### config.mk
export PLATFORM = ihp-sg13g2
export DESIGN_NAME = decode_hazard_unit
export DESIGN_NICKNAME = d
export VERILOG_FILES = /design/src/rtl/decode_hazard_unit_pkg.sv /design/src/rtl/decode_hazard_unit_scoreboard.sv /design/src/rtl/decode_hazard_unit.sv
export SDC_FILE = /design/constraint.sdc
export NUM_CORES = 1
export LEC_CHECK = 0
export ABC_AREA = 1
export ABC_CLOCK_PERIOD_IN_PS = 900
export BUFFER_PORTS_ARGS = -buffer_cell sg13g2_buf_1
export CAP_MARGIN = 5
export CORE_ASPECT_RATIO = 1.75
export CORE_UTILIZATION = 44
export DETAILED_ROUTE_END_ITERATION = 12
export HOLD_SLACK_MARGIN = 0.08
export PLACE_DENSITY = 0.73
export SYNTH_ARGS = -nofsm -noshare
export SYNTH_HDL_FRONTEND = slang
export SYNTH_SLANG_ARGS = --single-unit
export TNS_END_PERCENT = 30
### constraint.sdc
create_clock -name clk -period 0.9 [get_ports clk]
set_input_delay 0 -clock clk [delete_from_list [all_inputs] [get_ports clk]]
set_output_delay 0 -clock clk [all_outputs]
set_load 0.005 [all_outputs]
### src/rtl/decode_hazard_unit_pkg.sv
// Shared parameters and FSM encoding for the decode hazard unit.
package decode_hazard_unit_pkg;

    localparam int HZ_RIW         = 5;
    localparam int HZ_NUM_REGS    = 32;
    localparam int HZ_MUL_LATENCY = 5;

    typedef enum logic [1:0] {
        IDLE     = 2'd0,
        LOAD_USE = 2'd1,
        MEM_WAIT = 2'd2,
        MUL_BUSY = 2'd3
    } hazard_state_e;

    // Width of a counter that must hold values 0..lat.
    function automatic int cnt_width(input int lat);
        return $clog2(lat + 1);
    endfunction

endpackage

### src/rtl/decode_hazard_unit_scoreboard.sv
// Load scoreboard: one pending bit per architectural register, two async read ports.
module hazard_scoreboard
    import decode_hazard_unit_pkg::*;
#(
    parameter int REGISTER_INDEX_WIDTH = HZ_RIW,
    parameter int NUM_REGISTERS        = HZ_NUM_REGS
) (
    input  logic                            clk,
    input  logic                            reset_n,
    input  logic                            set_en_in,
    input  logic [REGISTER_INDEX_WIDTH-1:0] set_address_in,
    input  logic                            clr_en_in,
    input  logic [REGISTER_INDEX_WIDTH-1:0] clr_address_in,
    input  logic [REGISTER_INDEX_WIDTH-1:0] rd1_address_in,
    output logic                            rd1_pending_out,
    input  logic [REGISTER_INDEX_WIDTH-1:0] rd2_address_in,
    output logic                            rd2_pending_out
);

    logic [NUM_REGISTERS-1:0] pending_q, pending_d;

    // Clear first so a set to the same index on the same edge wins; r0 never becomes pending.
    always_comb begin
        pending_d = pending_q;
        if (clr_en_in)
            pending_d[clr_address_in] = 1'b0;
        if (set_en_in && (set_address_in != '0))
            pending_d[set_address_in] = 1'b1;
    end

    // Pending bit register.
    always_ff @(posedge clk or negedge reset_n) begin
        if (!reset_n) pending_q <= '0;
        else          pending_q <= pending_d;
    end

    assign rd1_pending_out = pending_q[rd1_address_in];
    assign rd2_pending_out = pending_q[rd2_address_in];

endmodule

### src/rtl/decode_hazard_unit.sv
// Decode hazard unit: stalls/bubbles the front-end pipeline registers for load-use,
// multi-cycle MUL occupancy and data-cache busy. Outputs are combinational from
// state and inputs so they settle before the decode registers capture on negedge.
module decode_hazard_unit
    import decode_hazard_unit_pkg::*;
#(
    parameter int REGISTER_INDEX_WIDTH = HZ_RIW,
    parameter int NUM_REGISTERS        = HZ_NUM_REGS,
    parameter int MUL_LATENCY          = HZ_MUL_LATENCY
) (
    input  logic                            clk,
    input  logic                            reset_n,
    input  logic [REGISTER_INDEX_WIDTH-1:0] id_src1_address_in,
    input  logic                            id_src1_used_in,
    input  logic [REGISTER_INDEX_WIDTH-1:0] id_src2_address_in,
    input  logic                            id_src2_used_in,
    input  logic                            id_is_mul_in,
    input  logic [REGISTER_INDEX_WIDTH-1:0] ex_dst_address_in,
    input  logic                            ex_mem_read_in,
    input  logic                            ex_reg_write_in,
    input  logic                            wb_valid_in,
    input  logic [REGISTER_INDEX_WIDTH-1:0] wb_address_in,
    input  logic                            mem_busy_in,
    output logic                            stall_out,
    output logic                            bubble_out,
    output logic                            mul_busy_out,
    output logic [1:0]                      state_out
);

    localparam int CNT_W = cnt_width(MUL_LATENCY);

    hazard_state_e    state_q, state_d;
    logic [CNT_W-1:0] cnt_q, cnt_d;
    logic             stall, bubble;
    logic             ex_load, src1_pending, src2_pending, hazard;

    assign ex_load = ex_mem_read_in & ex_reg_write_in;

    // A load advances into MEM (and becomes pending) on any edge the cache is not busy.
    hazard_scoreboard #(
        .REGISTER_INDEX_WIDTH (REGISTER_INDEX_WIDTH),
        .NUM_REGISTERS        (NUM_REGISTERS)
    ) u_scoreboard (
        .clk             (clk),
        .reset_n         (reset_n),
        .set_en_in       (ex_load & ~mem_busy_in),
        .set_address_in  (ex_dst_address_in),
        .clr_en_in       (wb_valid_in),
        .clr_address_in  (wb_address_in),
        .rd1_address_in  (id_src1_address_in),
        .rd1_pending_out (src1_pending),
        .rd2_address_in  (id_src2_address_in),
        .rd2_pending_out (src2_pending)
    );

    assign hazard =
        (id_src1_used_in && (id_src1_address_in != '0) &&
         (src1_pending || (ex_load && (ex_dst_address_in == id_src1_address_in)))) ||
        (id_src2_used_in && (id_src2_address_in != '0) &&
         (src2_pending || (ex_load && (ex_dst_address_in == id_src2_address_in))));

    // Next state and Mealy outputs; priority mem_busy > MUL occupancy > hazard > new MUL.
    // A MUL interrupted by a cache miss keeps its count in MEM_WAIT and resumes when the
    // cache frees up, so EX is never released early.
    always_comb begin
        state_d = state_q;
        cnt_d   = cnt_q;
        stall   = 1'b0;
        bubble  = 1'b0;
        if (mem_busy_in) begin
            stall   = 1'b1;
            state_d = MEM_WAIT;
        end else if ((state_q == MUL_BUSY) || ((state_q == MEM_WAIT) && (cnt_q != '0))) begin
            stall  = 1'b1;
            bubble = 1'b1;
            if (cnt_q <= CNT_W'(1)) begin
                state_d = IDLE;
                cnt_d   = '0;
            end else begin
                state_d = MUL_BUSY;
                cnt_d   = cnt_q - CNT_W'(1);
            end
        end else if (state_q == MEM_WAIT) begin
            // Hold one more cycle; hazards are looked at afresh once back in IDLE.
            stall   = 1'b1;
            state_d = IDLE;
        end else if (hazard) begin
            stall   = 1'b1;
            bubble  = 1'b1;
            state_d = LOAD_USE;
        end else begin
            // No hazard: the decoded instruction issues. A MUL leaving LOAD_USE is
            // tracked exactly like one issued from IDLE.
            state_d = IDLE;
            if (id_is_mul_in && (MUL_LATENCY > 1)) begin
                state_d = MUL_BUSY;
                cnt_d   = CNT_W'(MUL_LATENCY - 1);
            end
        end
    end

    // State and MUL counter registers.
    always_ff @(posedge clk or negedge reset_n) begin
        if (!reset_n) begin
            state_q <= IDLE;
            cnt_q   <= '0;
        end else begin
            state_q <= state_d;
            cnt_q   <= cnt_d;
        end
    end

    // Outputs forced low while reset is held, independent of live inputs.
    assign stall_out    = reset_n & stall;
    assign bubble_out   = reset_n & bubble;
    assign mul_busy_out = reset_n & (cnt_q != '0);
    assign state_out    = state_q;

endmodule

# == Yosys cells after proc, flatten, opt, wreduce, memory -nomap -nowiden ==
# Index checks and enable logic that the tools add are counted.
# W data, S select, Z words.
# totals
register_bits,37
latch_bits,0
mem_bits_rw,0
mem_bits_ro,0
in_bits,29
out_inout_bits,5
word_cells,74
mem_count,0
# op_classes
n_addsub,1
n_mul,0
div,0
order_cmp,7
n_eq_ne,6
shift,0
n_mux,28
n_bitwise,9
n_reduce_logical,20
# ops
operator,count
$mux W32,2
$and A32 B32 Y32,1
$not A32 Y32,1
$or A32 B32 Y32,1
$lt A5 B6 Y1 const B,4
$mux W3,5
$reduce_bool A5 Y1,3
$mux W2,6
$mux W1,11
$bmux W1 S5,2
$demux W1 S5,2
$eq A5 B5 Y1,2
$ge A5 B1 Y1 const B,2
$logic_and A1 B1 Y1,10
$and A1 B1 Y1,5
$eq A2 B2 Y1 const B,2
$logic_or A1 B1 Y1,4
$ne A2 B1 Y1 const B,2
$reduce_and A4 Y1,1
$le A3 B1 Y1 const B,1
$reduce_bool A3 Y1,1
$sub A3 B1 Y3 const B,1
$reduce_bool A2 Y1,1
$not A1 Y1,1

# == Logic depth before layout (Yosys ltp) ==
# Gate-level depths: netlist (run 1).
# depth
depth_word,10
depth_mapped,15

# == Modules after synthesis ==
# A second synthesis (run 1) with hierarchy kept.
# hier_totals
cells_unflattened,399
hier_area_um2,4987.8
# modules_own_cells
mod,instances,cells_each,area_per_inst_um2,seq_area_each_um2
hazard_scoreboard,1,312,4015.3,1567.6
decode_hazard_unit,1,87,972.5,244.9

# == Worst setup path after synthesis (run 1) ==
# OpenSTA, ideal clock, no wires.
# synth_path
path_kind,register to register
from,reg u_scoreboard.pending_q[23]
to,reg cnt_q[0]
setup_time_ns,0.118
arrival_ns,0.867
required_ns,0.782
setup_slack_ns,-0.085
stages_incl_launch_ff,14
path_buffers,0
synth_period_minus_slack_ns,0.985
cell_sequence,dfrbpq_1 -> nand2b_2 -> nand3b_1 -> nand2_1 -> nand2_1 -> nor2b_1 -> nand2_1 -> nand2_1 -> nand2_1 -> nand2b_2 -> nand3_1 -> nand2_1 -> nand3_1 -> nand2_1
# synth_via
elab_chain_len,7
word_cells_on_any_way,11
classes_between,1 x eq/ne; 4 x mux; 6 x reduce/logical
# synth_rtl
element,line,text
start: declaration,decode_hazard_unit_scoreboard.sv:20,"logic [NUM_REGISTERS-1:0] pending_q, pending_d;"
start signal: assignment,decode_hazard_unit_scoreboard.sv:34,else pending_q <= pending_d;
$bmux W1 S5 (on tied branches),"decode_hazard_unit_scoreboard.sv:37, decode_hazard_unit_scoreboard.sv:38",
$mux W1 (on tied branches),"decode_hazard_unit_scoreboard.sv:37, decode_hazard_unit_scoreboard.sv:38",
$logic_or A1 B1 Y1 (on tied branches),"decode_hazard_unit.sv:58, decode_hazard_unit.sv:60",
$logic_and A1 B1 Y1 (on tied branches),"decode_hazard_unit.sv:57, decode_hazard_unit.sv:59",
$logic_or A1 B1 Y1 (*),decode_hazard_unit.sv:58,(src1_pending || (ex_load && (ex_dst_address_in == id_src1_address_in)))) ||
$ne A2 B1 Y1 (no line) (*),--,
$reduce_and A4 Y1 (no line) (*),--,
end signal: assignment,decode_hazard_unit.sv:109,cnt_q <= cnt_d;
end: declaration,decode_hazard_unit.sv:33,"logic [CNT_W-1:0] cnt_q, cnt_d;"
# Mark *: on every way between the ends. The rest lies on a longest branch, timed or not. The select of a mux whose other input is x is not followed.
# A chain may end at the register's enable or synchronous reset.

# == Final worst setup path (run 1) ==
# layout_path
from,reg u_scoreboard.pending_q[24]
to,out bubble_out
# layout_via
elab_chain_len,10
word_cells_on_any_way,14
classes_between,8 x mux; 1 x bitwise; 5 x reduce/logical
# layout_rtl
element,line,text
$bmux W1 S5 (on tied branches),"decode_hazard_unit_scoreboard.sv:37, decode_hazard_unit_scoreboard.sv:38",
$mux W1 (on tied branches),"decode_hazard_unit_scoreboard.sv:37, decode_hazard_unit_scoreboard.sv:38",
$logic_or A1 B1 Y1 (on tied branches),"decode_hazard_unit.sv:58, decode_hazard_unit.sv:60",
$logic_and A1 B1 Y1 (on tied branches),"decode_hazard_unit.sv:57, decode_hazard_unit.sv:59",
$logic_or A1 B1 Y1 (*),decode_hazard_unit.sv:58,
$mux W1 (*),decode_hazard_unit.sv:87,end else if (hazard) begin
$mux W1 (*),decode_hazard_unit.sv:83,end else if (state_q == MEM_WAIT) begin
$mux W1 (*),decode_hazard_unit.sv:73,end else if ((state_q == MUL_BUSY) || ((state_q == MEM_WAIT) && (cnt_q != '0))) begin
$mux W1 (*),decode_hazard_unit.sv:70,if (mem_busy_in) begin
$and A1 B1 Y1 (*),decode_hazard_unit.sv:115,assign bubble_out = reset_n & bubble;
end: declaration,decode_hazard_unit.sv:25,"output logic bubble_out,"
# Marks and branches as above.

==> metrics.cfg, run 1 <==
[critical_path]
required_ps = 900
arrival_ps = 1280
end_kind = output port
cp_max_fo = 2
path_delay_family = simple AND/OR/NAND/NOR gates
path_buf_inv = 2
path_cells = inv_1 -> nand2_1 -> nand3_1 -> nand3_1 -> nand3_1 -> nand2_1 -> nand2_2 -> nand2_2 -> nand2b_2 -> nand2_2 -> nand2_2 -> a21oi_2 -> buf_2
cpMostUsedCell = nand2_2
critical_path_class = flip-flop to output port
slowest_delay_ps = 190
slowest_stage = dfrbpq_1
start_kind = flip-flop

[status]
violations = negative setup slack
outcome = finished, violations left

[sta]
fmax_ghz = 0.7788
rsz0062_at_grt = yes
skew_ps = 3.856
maxSlewHeadroom = 0.8994
worstMarginPinSlew_ps = 252.3
min_period_over_period = 1.427
timing.final.ws_setup_ps = -384.0
whs_ps = 131.2
hold_viol_final = 0
setup_viol = 7
drv_slew = 0
timing.final.crit_period_ps = 1284
drv_fanout = 0

[floorplanning]
core_area_sq_um = 10650
rows = 36
start_util = 0.4504
io_pins = 34
die-area_sq_um = 19720
num_tap_cells = 0
die_h_microns = 173.1
chipWidth_microns = 113.9

[finish]
antennaDiodeCount = 0
final_cell_area_sq_um = 6022
final_nets = 563
syn_to_final_growth_pct = 25.58
drive_above_1_share = 0.1252
n_fill_cell = 654

[synth]
ys_ff_latch = 37
syn_area_per_cell_sq_um = 12.33
synthCells = 389
synth_nets = 418
yosysUniqueCellTypes = 25
syn_area_sq_um = 4795
ys_warn_count = 1
synth-seq-area-share = 0.3780

[route]
drtAntennaViolNets = 0
wl_metal4_microns = 1341
remaining_drc_errors = 0
via_per_inst = 5.893
wl_per_cell_microns = 22.48
drtIter0Drc = 251
wl_metal3_microns = 4105
vias = 3153
finalWirelength_microns = 12030
dr.pass1.iters = 4
drt-metal2-wl_microns = 6580

[power]
p_leak_nw = 311.4
internal_power_mw = 3.370
swShare = 0.2412
clkPwrFrac = 0.165
power_density_nw_per_um2 = 737.6
p_switching_mw = 1.071
p_comb_frac = 0.233
p_seq_frac = 0.603
ir_drop_v = 0.01804

[global_route]
grt_pass1_vias = 3049
grt_pass1_wl_microns = 19170
grt_overflow = 0
grt_start_max_net_pins = 9
grt.total_usage = 0.08767
antenna_found_initial = 0

[place]
routabilityCongestion = 0.5286
port_buffers = 33
placedInstanceArea_sq_um = 5697
dp_hpwl_microns = 9941

[cts]
cts_root_buffer = buf_4
clock-sinks = 37
cts_tree = done
clkSlewWorstSetupHoldPaths_ps = 40
clk_latency_ps = 220
h-tree-depth = 3
ctsLongestPathBuffers = 2
cts_buffers = 9

[job]
cap_violations = 0

[min_path]
hp-class = input pin to flip-flop

==> path summary, 6_finish.rpt <==
check	startpoint	to	slack, ps	depth (start not counted)
worst min-delay path	wb_address_in[3]	u_scoreboard.pending_q[0]$_DFF_PN0_	130	3
worst min register to register	cnt_q[2]$_DFFE_PN0P_	cnt_q[2]$_DFFE_PN0P_	330	2
max in group asynchronous	reset_n	state_out[1]$_DFF_PN0_	140	3
worst max-delay path	u_scoreboard.pending_q[24]$_DFF_PN0_	bubble_out	-380	13
worst max register to register	u_scoreboard.pending_q[16]$_DFF_PN0_	cnt_q[0]$_DFFE_PN0P_	-350	14
min in group asynchronous	reset_n	u_scoreboard.pending_q[7]$_DFF_PN0_	440	3
==> power groups by stage <==
stage	Clock (mW)	Combinational [mW]	Sequential [mW]
after floorplan	0	0.559	2.67
after global placement	0	0.929	2.69
after detailed placement	0	0.959	2.69
after CTS	0.746	1.01	2.67
after global routing	0.814	1.16	2.69
final	0.731	1.03	2.68
==> repair_timing <==
action | CTS | global route
hold endpoints to repair | 3 | 0
setup buffers | 6 | 0
setup endpoints to repair | 7 | 8
pin swaps | 7 | 9
hold buffers | 4 | 0
cloned | 0 | 0
gates resized for setup | 11 | 11
==> logic make-up after synthesis <==
| logic type | after synthesis | synth area share |
|---|---|---|
| and+or+nand+nor | 197 | 0.3333 |
| buffers and inverters | 69 | 0.1173 |
| DFF | 37 | 0.3780 |
| AOI/OAI and AO/OA | 84 | 0.1653 |
| xor gates and xnor gates | 2 | 0.006054 |
==> flip-flops by register name, indices dropped and copies added, names as in the netlist <==
| signal | flops |
|---|---|
| cnt_q | 3 |
| state_out | 2 |
| u_scoreboard.pending_q | 32 |
==> through the flow <==
step / worst slack (ps) / setup TNS (ps) / std cells / util / total power [mW]
finish: -384.0 / -2184 / 535 / 0.5656 / 4.442
global route: -532.6 / -3095 / 535 / 0.5656 / 4.662
CTS: -375.1 / -2187 / 535 / 0.5629 / 4.425
floorplan: -82.28 / -212.5 / 389 / - / 3.227
detailed placement: -351.6 / -2336 / 513 / 0.5351 / 3.651
global placement: -300.1 / -1982 / 513 / 0.5351 / 3.614
==> synth_stat cells, drive strengths merged <==
master / number / area, sq um
a221oi: 4 / 58.06
nand2b: 3 / 38.10
nor2: 19 / 137.9
nor3: 6 / 54.43
xnor2: 2 / 29.03
a22oi: 2 / 21.70
nand4: 3 / 32.66
nand2: 100 / 733.0
nor2b: 4 / 36.29
inv: 57 / 324.8
o21ai: 68 / 616.9
nand3: 61 / 553.4
dfrbpq: 37 / 1813
nand3b: 1 / 12.70
a21oi: 10 / 96.16
buf: 12 / 237.7
==> layout by cell type, fill, tap and decap left out, drive strengths merged <==
master         n
a21oi         10
nor2b          4
dlygate4sd3    4
nand3         61
inv           60
nand3b         1
a22oi          2
nand4          3
nor2          19
xnor2          2
o21ai         68
dfrbpq        37
nand2        100
a221oi         4
nand2b         3
buf          151
nor3           6
==> tightest hold or removal path, delay by kind of cell <==
kind | cells | cell delay [ps]
buffers and inverters | 1 | 110
AOI/OAI and AO/OA | 1 | 80
and+or+nand+nor | 1 | 100
==> layer usage <==
layer   vias to the layer above  share of wire  track usage
Metal5                        -              0            0
Metal4                        2           0.11      0.01744
Metal3                      160           0.34       0.1061
Metal2                     1392           0.55       0.2405
Metal1                     1599              -            -
==> layout make-up <==
class,instances,area [sq um],share of cell area
Inverter,57,326.6,0.05423
Clock buffer,9,130.6,0.02169
Sequential cell,37,1822,0.3025
Clock inverter,3,16.33,0.002712
Timing Repair Buffer,146,1254,0.2082
Multi-Input combinational cell,283,2473,0.4107
(Power assumes the default switching activity.)
==> run 2: changes to the inputs <==
ABC_AREA = not set   (was 1)
HOLD_SLACK_MARGIN = not set   (was 0.08)
==> run 2 against run 1 <==
The run still ends with negative setup slack unresolved; synthesized cell count fell by 31%; register-to-register slack got worse by 50 ps; utilization rose by 0.71 points; critical path depth fell by 5; sequential power barely moved; global-route usage fell by 0.63 points; largest cell class unchanged; largest power group unchanged.
==> metrics.cfg, run 2 <==
[finish]
multi_input_area_sq_um = 2399  ; -3.0%
fin_cells = 399  ; -25%
antennaDiodeCount = 0  ; unchanged
layout.area.seq_sq_um = 1840  ; +1.0%
layout.cells.most_common_list = buf_1 (106), o21ai_1 (68), dfrbpq_1 (22)
final_common_cell = buf_1
n_fill_cell = 555  ; -15%
syn_to_final_growth_pct = 25.39
final_cell_area_sq_um = 5547  ; -7.9%
drive_above_1_share = 0.1404  ; +0.01512
final_nets = 427  ; -24%
largest_reg_flops = 32  ; unchanged
regMostFlops = u_scoreboard.pending_q

[sta]
setup_viol = 7  ; unchanged
fmax_ghz = 0.7311  ; -6.1%
timing.final.ws_setup_ps = -467.8  ; -83.71 ps
min_period_over_period = 1.520  ; +0.09301
drv_fanout = 0  ; unchanged
timing.final.crit_period_ps = 1368  ; +83.71 ps
drv_slew = 0  ; unchanged
worstMarginPinSlew_ps = 263.4  ; +11.12 ps
maxSlewHeadroom = 0.8950  ; -0.004436
hold_viol_final = 0  ; unchanged
skew_ps = 3.989  ; +0.1335 ps
rsz0062_at_grt = yes

[global_route]
antenna_found_initial = 0  ; unchanged
grt_pass1_vias = 2524  ; -17%
grt_start_max_net_pins = 9  ; unchanged
grt.total_usage = 0.08141  ; -0.006260
grt_overflow = 0  ; unchanged
grt_pass1_wl_microns = 16570  ; -14%

[min_path]
hp-class = input pin to flip-flop

[route]
via_per_inst = 6.709  ; +14%
vias = 2677  ; -15%
finalWirelength_microns = 10760  ; -11%
drtIter0Drc = 220  ; -12%
drtAntennaViolNets = 0  ; unchanged
dr.pass1.iters = 4  ; unchanged
wl_per_cell_microns = 26.96  ; +20%
remaining_drc_errors = 0  ; unchanged

[floorplanning]
core_area_sq_um = 9685  ; -9.0%
io_pins = 34  ; unchanged
die_h_microns = 167.6  ; -3.2%
start_util = 0.4567  ; +0.006316
num_tap_cells = 0  ; unchanged
chipWidth_microns = 110.8  ; -2.7%
die-area_sq_um = 18570  ; -5.8%
rows = 34  ; -5.6%

[critical_path]
end_kind = output port
required_ps = 900  ; about the same
start_kind = flip-flop
critical_path_class = flip-flop to output port
cp_max_fo = 4  ; +2
arrival_ps = 1370  ; +90 ps

[place]
dp.cells = 382  ; -26%
port_buffers = 33  ; unchanged
routabilityCongestion = 0.5173  ; -2.1%
dp_hpwl_microns = 8739  ; -12%
placedInstanceArea_sq_um = 5323  ; -6.6%

[synth]
synth-seq-area-share = 0.4098  ; +0.03179
yosysUniqueCellTypes = 30  ; +20%
ys.flop_type = dfrbpq_1
synth.most_common_cell = o21ai_1
synthCells = 268  ; -31%
synth_nets = 297  ; -29%
ys_ff_latch = 37  ; unchanged
ys_warn_count = 1  ; unchanged
synth_top_cell_by_area = dfrbpq_1
synth_top_area_share = 0.4098  ; +0.03179
synth_area_leaders = dfrbpq_1 (41%), o21ai_1 (14%), mux4_1 (9.5%)
syn_area_per_cell_sq_um = 16.51  ; +34%
syn_area_sq_um = 4424  ; -7.8%
netlist_top_cells_count = o21ai_1 (68), dfrbpq_1 (37), nand2_1 (18)

[cts]
cts_buffers = 9  ; unchanged
clk_latency_ps = 220  ; about the same
clkSlewWorstSetupHoldPaths_ps = 40  ; about the same
cts_hold_buf = 0  ; -4
cts_tree = done
h-tree-depth = 3  ; unchanged
clock-sinks = 37  ; unchanged
ctsLongestPathBuffers = 2  ; unchanged
cts_root_buffer = buf_4

[status]
outcome = finished, violations left
violations = negative setup slack

[power]
power_density_nw_per_um2 = 816.1  ; +11%
p_leak_nw = 283.8  ; -8.9%
power.total_mw = 4.527  ; +1.9%
ir_drop_v = 0.009632  ; -47%

[job]
cap_violations = 0  ; unchanged

run 2: cell count changes after synthesis, moves of 8 or more:
cell / change
inv_1: -38
nand2b_1: +14
mux4_1: +11
nor2b_1: +10
a21o_1: +8
nand2_1: -80
nand3_1: -53
run 2: layer usage:
metal,up-vias,wire (microns),GRT usage
Metal1,1292,-,-
Metal2,1243,5832,0.2355
Metal3,140,3880,0.09771
Metal4,2,1044,0.01097
Metal5,-,1,0
run 2: what timing repair did:
action                     4_1_cts  5_1_grt
setup endpoints to repair        7        7
pin swaps                        5        1
gates resized for setup         19        0
gates cloned                     0        0
setup buffers                    5        0
run 2: through the flow:
step                TNS (ps)  utilization  hold slack, ps  worst slack (ps)
global route           -3122       0.5727           75.61            -553.6
floorplan             -904.9            -           60.48            -172.4
CTS                    -2540       0.5727           45.50            -468.1
global placement       -1963       0.5496           253.3            -297.8
detailed placement     -2280       0.5496           246.3            -328.1
finish                 -2627       0.5727           59.13            -467.8
run 2: cell type report:
cell class,count,share of cell area
clock buffer,9,0.02355
timing repair buffer,130,0.1966
multi-input combinational,207,0.4325
sequential,37,0.3317
inverter,13,0.01276
clock inverter,3,0.002944
run 2: worst paths after layout:
check,from,to,slack [ps],cells past startpoint
worst max-delay path,u_scoreboard.pending_q[12]$_DFF_PN0_,bubble_out,-470,8
worst min-delay path,id_is_mul_in,state_out[0]$_DFF_PN0_,60,3
worst max register to register,u_scoreboard.pending_q[12]$_DFF_PN0_,cnt_q[1]$_DFFE_PN0P_,-400,8
worst min register to register,u_scoreboard.pending_q[0]$_DFF_PN0_,u_scoreboard.pending_q[0]$_DFF_PN0_,360,3
max in group asynchronous,reset_n,u_scoreboard.pending_q[17]$_DFF_PN0_,570,3
min in group asynchronous,reset_n,u_scoreboard.pending_q[20]$_DFF_PN0_,110,2
run 2: logic make-up (layout without fill, tap and decap cells):
logic type / Yosys count / count (layout) / synth area share
AOI/OAI and AO/OA: 93 / 93 / 0.2096
xor gates and xnor gates: 6 / 6 / 0.01969
buffers and inverters: 24 / 155 / 0.05291
DFF: 37 / 37 / 0.4098
muxes: 18 / 18 / 0.1247
and+or+nand+nor: 90 / 90 / 0.1834
run 2: report_power, final:
| group | internal (mW) | switching (mW) | total, mW |
|---|---|---|---|
| clock network | 0.376 | 0.372 | 0.748 |
| logic | 0.525 | 0.564 | 1.09 |
| registers | 2.58 | 0.113 | 2.69 |
| total | 3.48 | 1.05 | 4.53 |
run 2: worst max-delay path, cell delays in order, from the launching register on:
cell      delay (ps)
dfrbpq_2         210
mux4_1           170
a221oi_1          70
a21o_1           130
a221oi_1         160
buf_4            150
nor2b_1           30
a221oi_1         120
buf_2            110
==> run 3: changes to the inputs <==
ABC_AREA = 1   (was not set)
CORE_UTILIZATION = 54   (was 44)
PLACE_DENSITY = 0.86   (was 0.73)
==> run 3 against run 2 <==
The run still ends with negative setup slack unresolved; count of clock-buffer cells in the layout is the same; power down 0.78%; sequential share of layout area decreased by 2.3 points; register-to-register slack improved by 20 ps; combinational power shrank 6%; maximum frequency is 4.9% higher; critical endpoint is now stall_out; largest power group unchanged; highest routed layer is now Metal4.
==> metrics.cfg, run 3 (same netlist as run 1, synthesis figures left out) <==
[cts]
ctsLongestPathBuffers = 2  ; unchanged
clkSlewWorstSetupHoldPaths_ps = 40  ; about the same
cts_buffers = 9  ; unchanged
cts_root_buffer = buf_4
cts_hold_buf = 0  ; unchanged
h-tree-depth = 3  ; unchanged
cts_tree = done
clk_latency_ps = 220  ; about the same
clock-sinks = 37  ; unchanged

[place]
dp.cells = 510  ; +34%
post-place-ws_ps = -312.8  ; +15.28 ps
dp_hpwl_microns = 9504  ; +8.8%
port_buffers = 33  ; unchanged
routabilityCongestion = 0.5179  ; +0.12%

[power]
ir_drop_v = 0.01394  ; +45%
p_comb_frac = 0.230  ; -0.011
p_leak_nw = 195.5  ; -31%
clkPwrFrac = 0.167  ; +0.002
p_switching_mw = 1.131  ; +7.8%
power_density_nw_per_um2 = 755.9  ; -7.4%
internal_power_mw = 3.361  ; -3.4%
swShare = 0.2517  ; +0.01997
p_seq_frac = 0.603  ; +0.009

[floorplanning]
rows = 32  ; -5.9%
io_pins = 34  ; unchanged
die_h_microns = 159.7  ; -4.8%
num_tap_cells = 0  ; unchanged
start_util = 0.5619  ; +0.1051
die-area_sq_um = 16960  ; -8.7%
chipWidth_microns = 106.2  ; -4.1%
core_area_sq_um = 8535  ; -12%

[route]
wl_metal4_microns = 1665  ; +59%
wl_metal3_microns = 4174  ; +7.6%
vias = 3374  ; +26%
drt-metal2-wl_microns = 6469  ; +11%
drtAntennaViolNets = 0  ; unchanged
wl_per_cell_microns = 23.09  ; -14%
finalWirelength_microns = 12310  ; +14%
remaining_drc_errors = 0  ; unchanged
via_per_inst = 6.330  ; -5.6%
dr.pass1.iters = 4  ; unchanged
drtIter0Drc = 333  ; +51%

[finish]
largest_reg_flops = 32  ; unchanged
utilization = 0.6962  ; +0.1235
drive_above_1_share = 0.1351  ; -0.005266
regMostFlops = u_scoreboard.pending_q
final_common_cell = buf_1
syn_to_final_growth_pct = 23.91
antennaDiodeCount = 0  ; unchanged
final_nets = 561  ; +31%
layout.cells.most_common_list = buf_1 (124), nand2_1 (91), o21ai_1 (68)
fin_cells = 533  ; +34%

[status]
violations = negative setup slack
outcome = finished, violations left

[sta]
rsz0062_at_grt = yes
worstMarginPinSlew_ps = 237.2  ; -26.16 ps
drv_slew = 0  ; unchanged
fmax_ghz = 0.7670  ; +4.9%
drv_fanout = 0  ; unchanged
timing.final.ws_setup_ps = -403.7  ; +64.05 ps
setup_viol = 7  ; unchanged
min_period_over_period = 1.449  ; -0.07117
maxSlewHeadroom = 0.9054  ; +0.01043
hold_viol_final = 0  ; unchanged
skew_ps = 4.162  ; +0.1731 ps
timing.final.crit_period_ps = 1304  ; -64.05 ps

[min_path]
hold_depth = 3  ; unchanged
hp-class = input pin to flip-flop
hold_start = mem_busy_in

[critical_path]
arrival_ps = 1300  ; -70 ps
crit_path_start = u_scoreboard.pending_q[4]$_DFF_PN0_
start_kind = flip-flop
required_ps = 900  ; about the same
ff2ff_path_depth = 15  ; +7
end_kind = output port
reg2reg_from = u_scoreboard.pending_q[4]$_DFF_PN0_
critical_path_class = flip-flop to output port
cp_max_fo = 2  ; -2

[job]
cap_violations = 0  ; unchanged

[global_route]
grt_pass1_wl_microns = 19300  ; +16%
grt.total_usage = 0.1029  ; +0.02150
antenna_found_initial = 0  ; unchanged
grt_overflow = 0  ; unchanged
grt_start_max_net_pins = 9  ; unchanged
grt_pass1_vias = 2941  ; +17%

## run 3: cell count changes in the layout (fill, tap and decap cells not counted), moves of 10 or more
cell      previous run  this run
nand2_1             18        91
nand3_1              8        61
inv_1               16        43
buf_1              106       124
inv_2                0        16
nand2b_1            15         1
mux4_1              11         0
nor2b_1             14         4
## run 3: final timing paths
path | end | slack, ps
worst max-delay path | stall_out | -400
worst min-delay path | state_out[0]$_DFF_PN0_ | 70
worst max register to register | cnt_q[1]$_DFFE_PN0P_ | -380
worst min register to register | cnt_q[0]$_DFFE_PN0P_ | 340
max in group asynchronous | u_scoreboard.pending_q[21]$_DFF_PN0_ | 510
min in group asynchronous | state_out[0]$_DFF_PN0_ | 120
## run 3: layout make-up
| type | count | area (sq um) |
|---|---|---|
| clock buffer | 9 | 130.6 |
| timing repair buffer | 144 | 1156 |
| inverter | 57 | 344.7 |
| fill | 429 | 2593 |
| clock inverter | 3 | 16.33 |
| sequential | 37 | 1833 |
| multi-input combinational | 283 | 2462 |
## run 3: per-stage QoR
step	cell area [sq um]	hold slack [ps]	TNS (ps)	power [mW]
6_report	5942	66.41	-2344	4.491
5_1_grt	5942	85.02	-3211	4.681
4_1_cts	5910	55.59	-1969	4.413
3_5_place_dp	5630	255.3	-1948	3.629
3_3_place_gp	5630	253.4	-1620	3.580
2_1_floorplan	4795	52.72	-212.5	3.227
## run 3: worst max-delay path, cell delays in order (launching register included)
cell      delay [ps]
dfrbpq_1         190
inv_1             60
nand2_1           50
nand3_1           40
nand2_1           50
nand2_1           40
nor2b_1          100
nand2_1           70
nand2_2           60
nand2_2           60
nand2b_2          50
nand2_2           60
buf_1             80
nor3_2            70
nor2_2            40
buf_2             70
## run 3: what timing repair did
item,CTS,global route
pin swaps,19,10
resized for setup,22,12
setup endpoints to repair,7,7
setup buffers,11,0
## run 3: power groups by stage
stage	sequential (mW)	combinational, mW	clock (mW)
detailed placement	2.70	0.928	0
floorplan	2.67	0.559	0
global placement	2.69	0.890	0
global route	2.72	1.15	0.807
finish	2.71	1.03	0.751
CTS	2.69	0.976	0.745
## run 3: routing by layer
metal	part of all wire	vias to the layer above	global-route usage
Metal1	-	1598	-
Metal2	0.53	1518	0.3026
Metal3	0.34	258	0.1141
Metal4	0.14	0	0.01502
Metal5	0	-	0
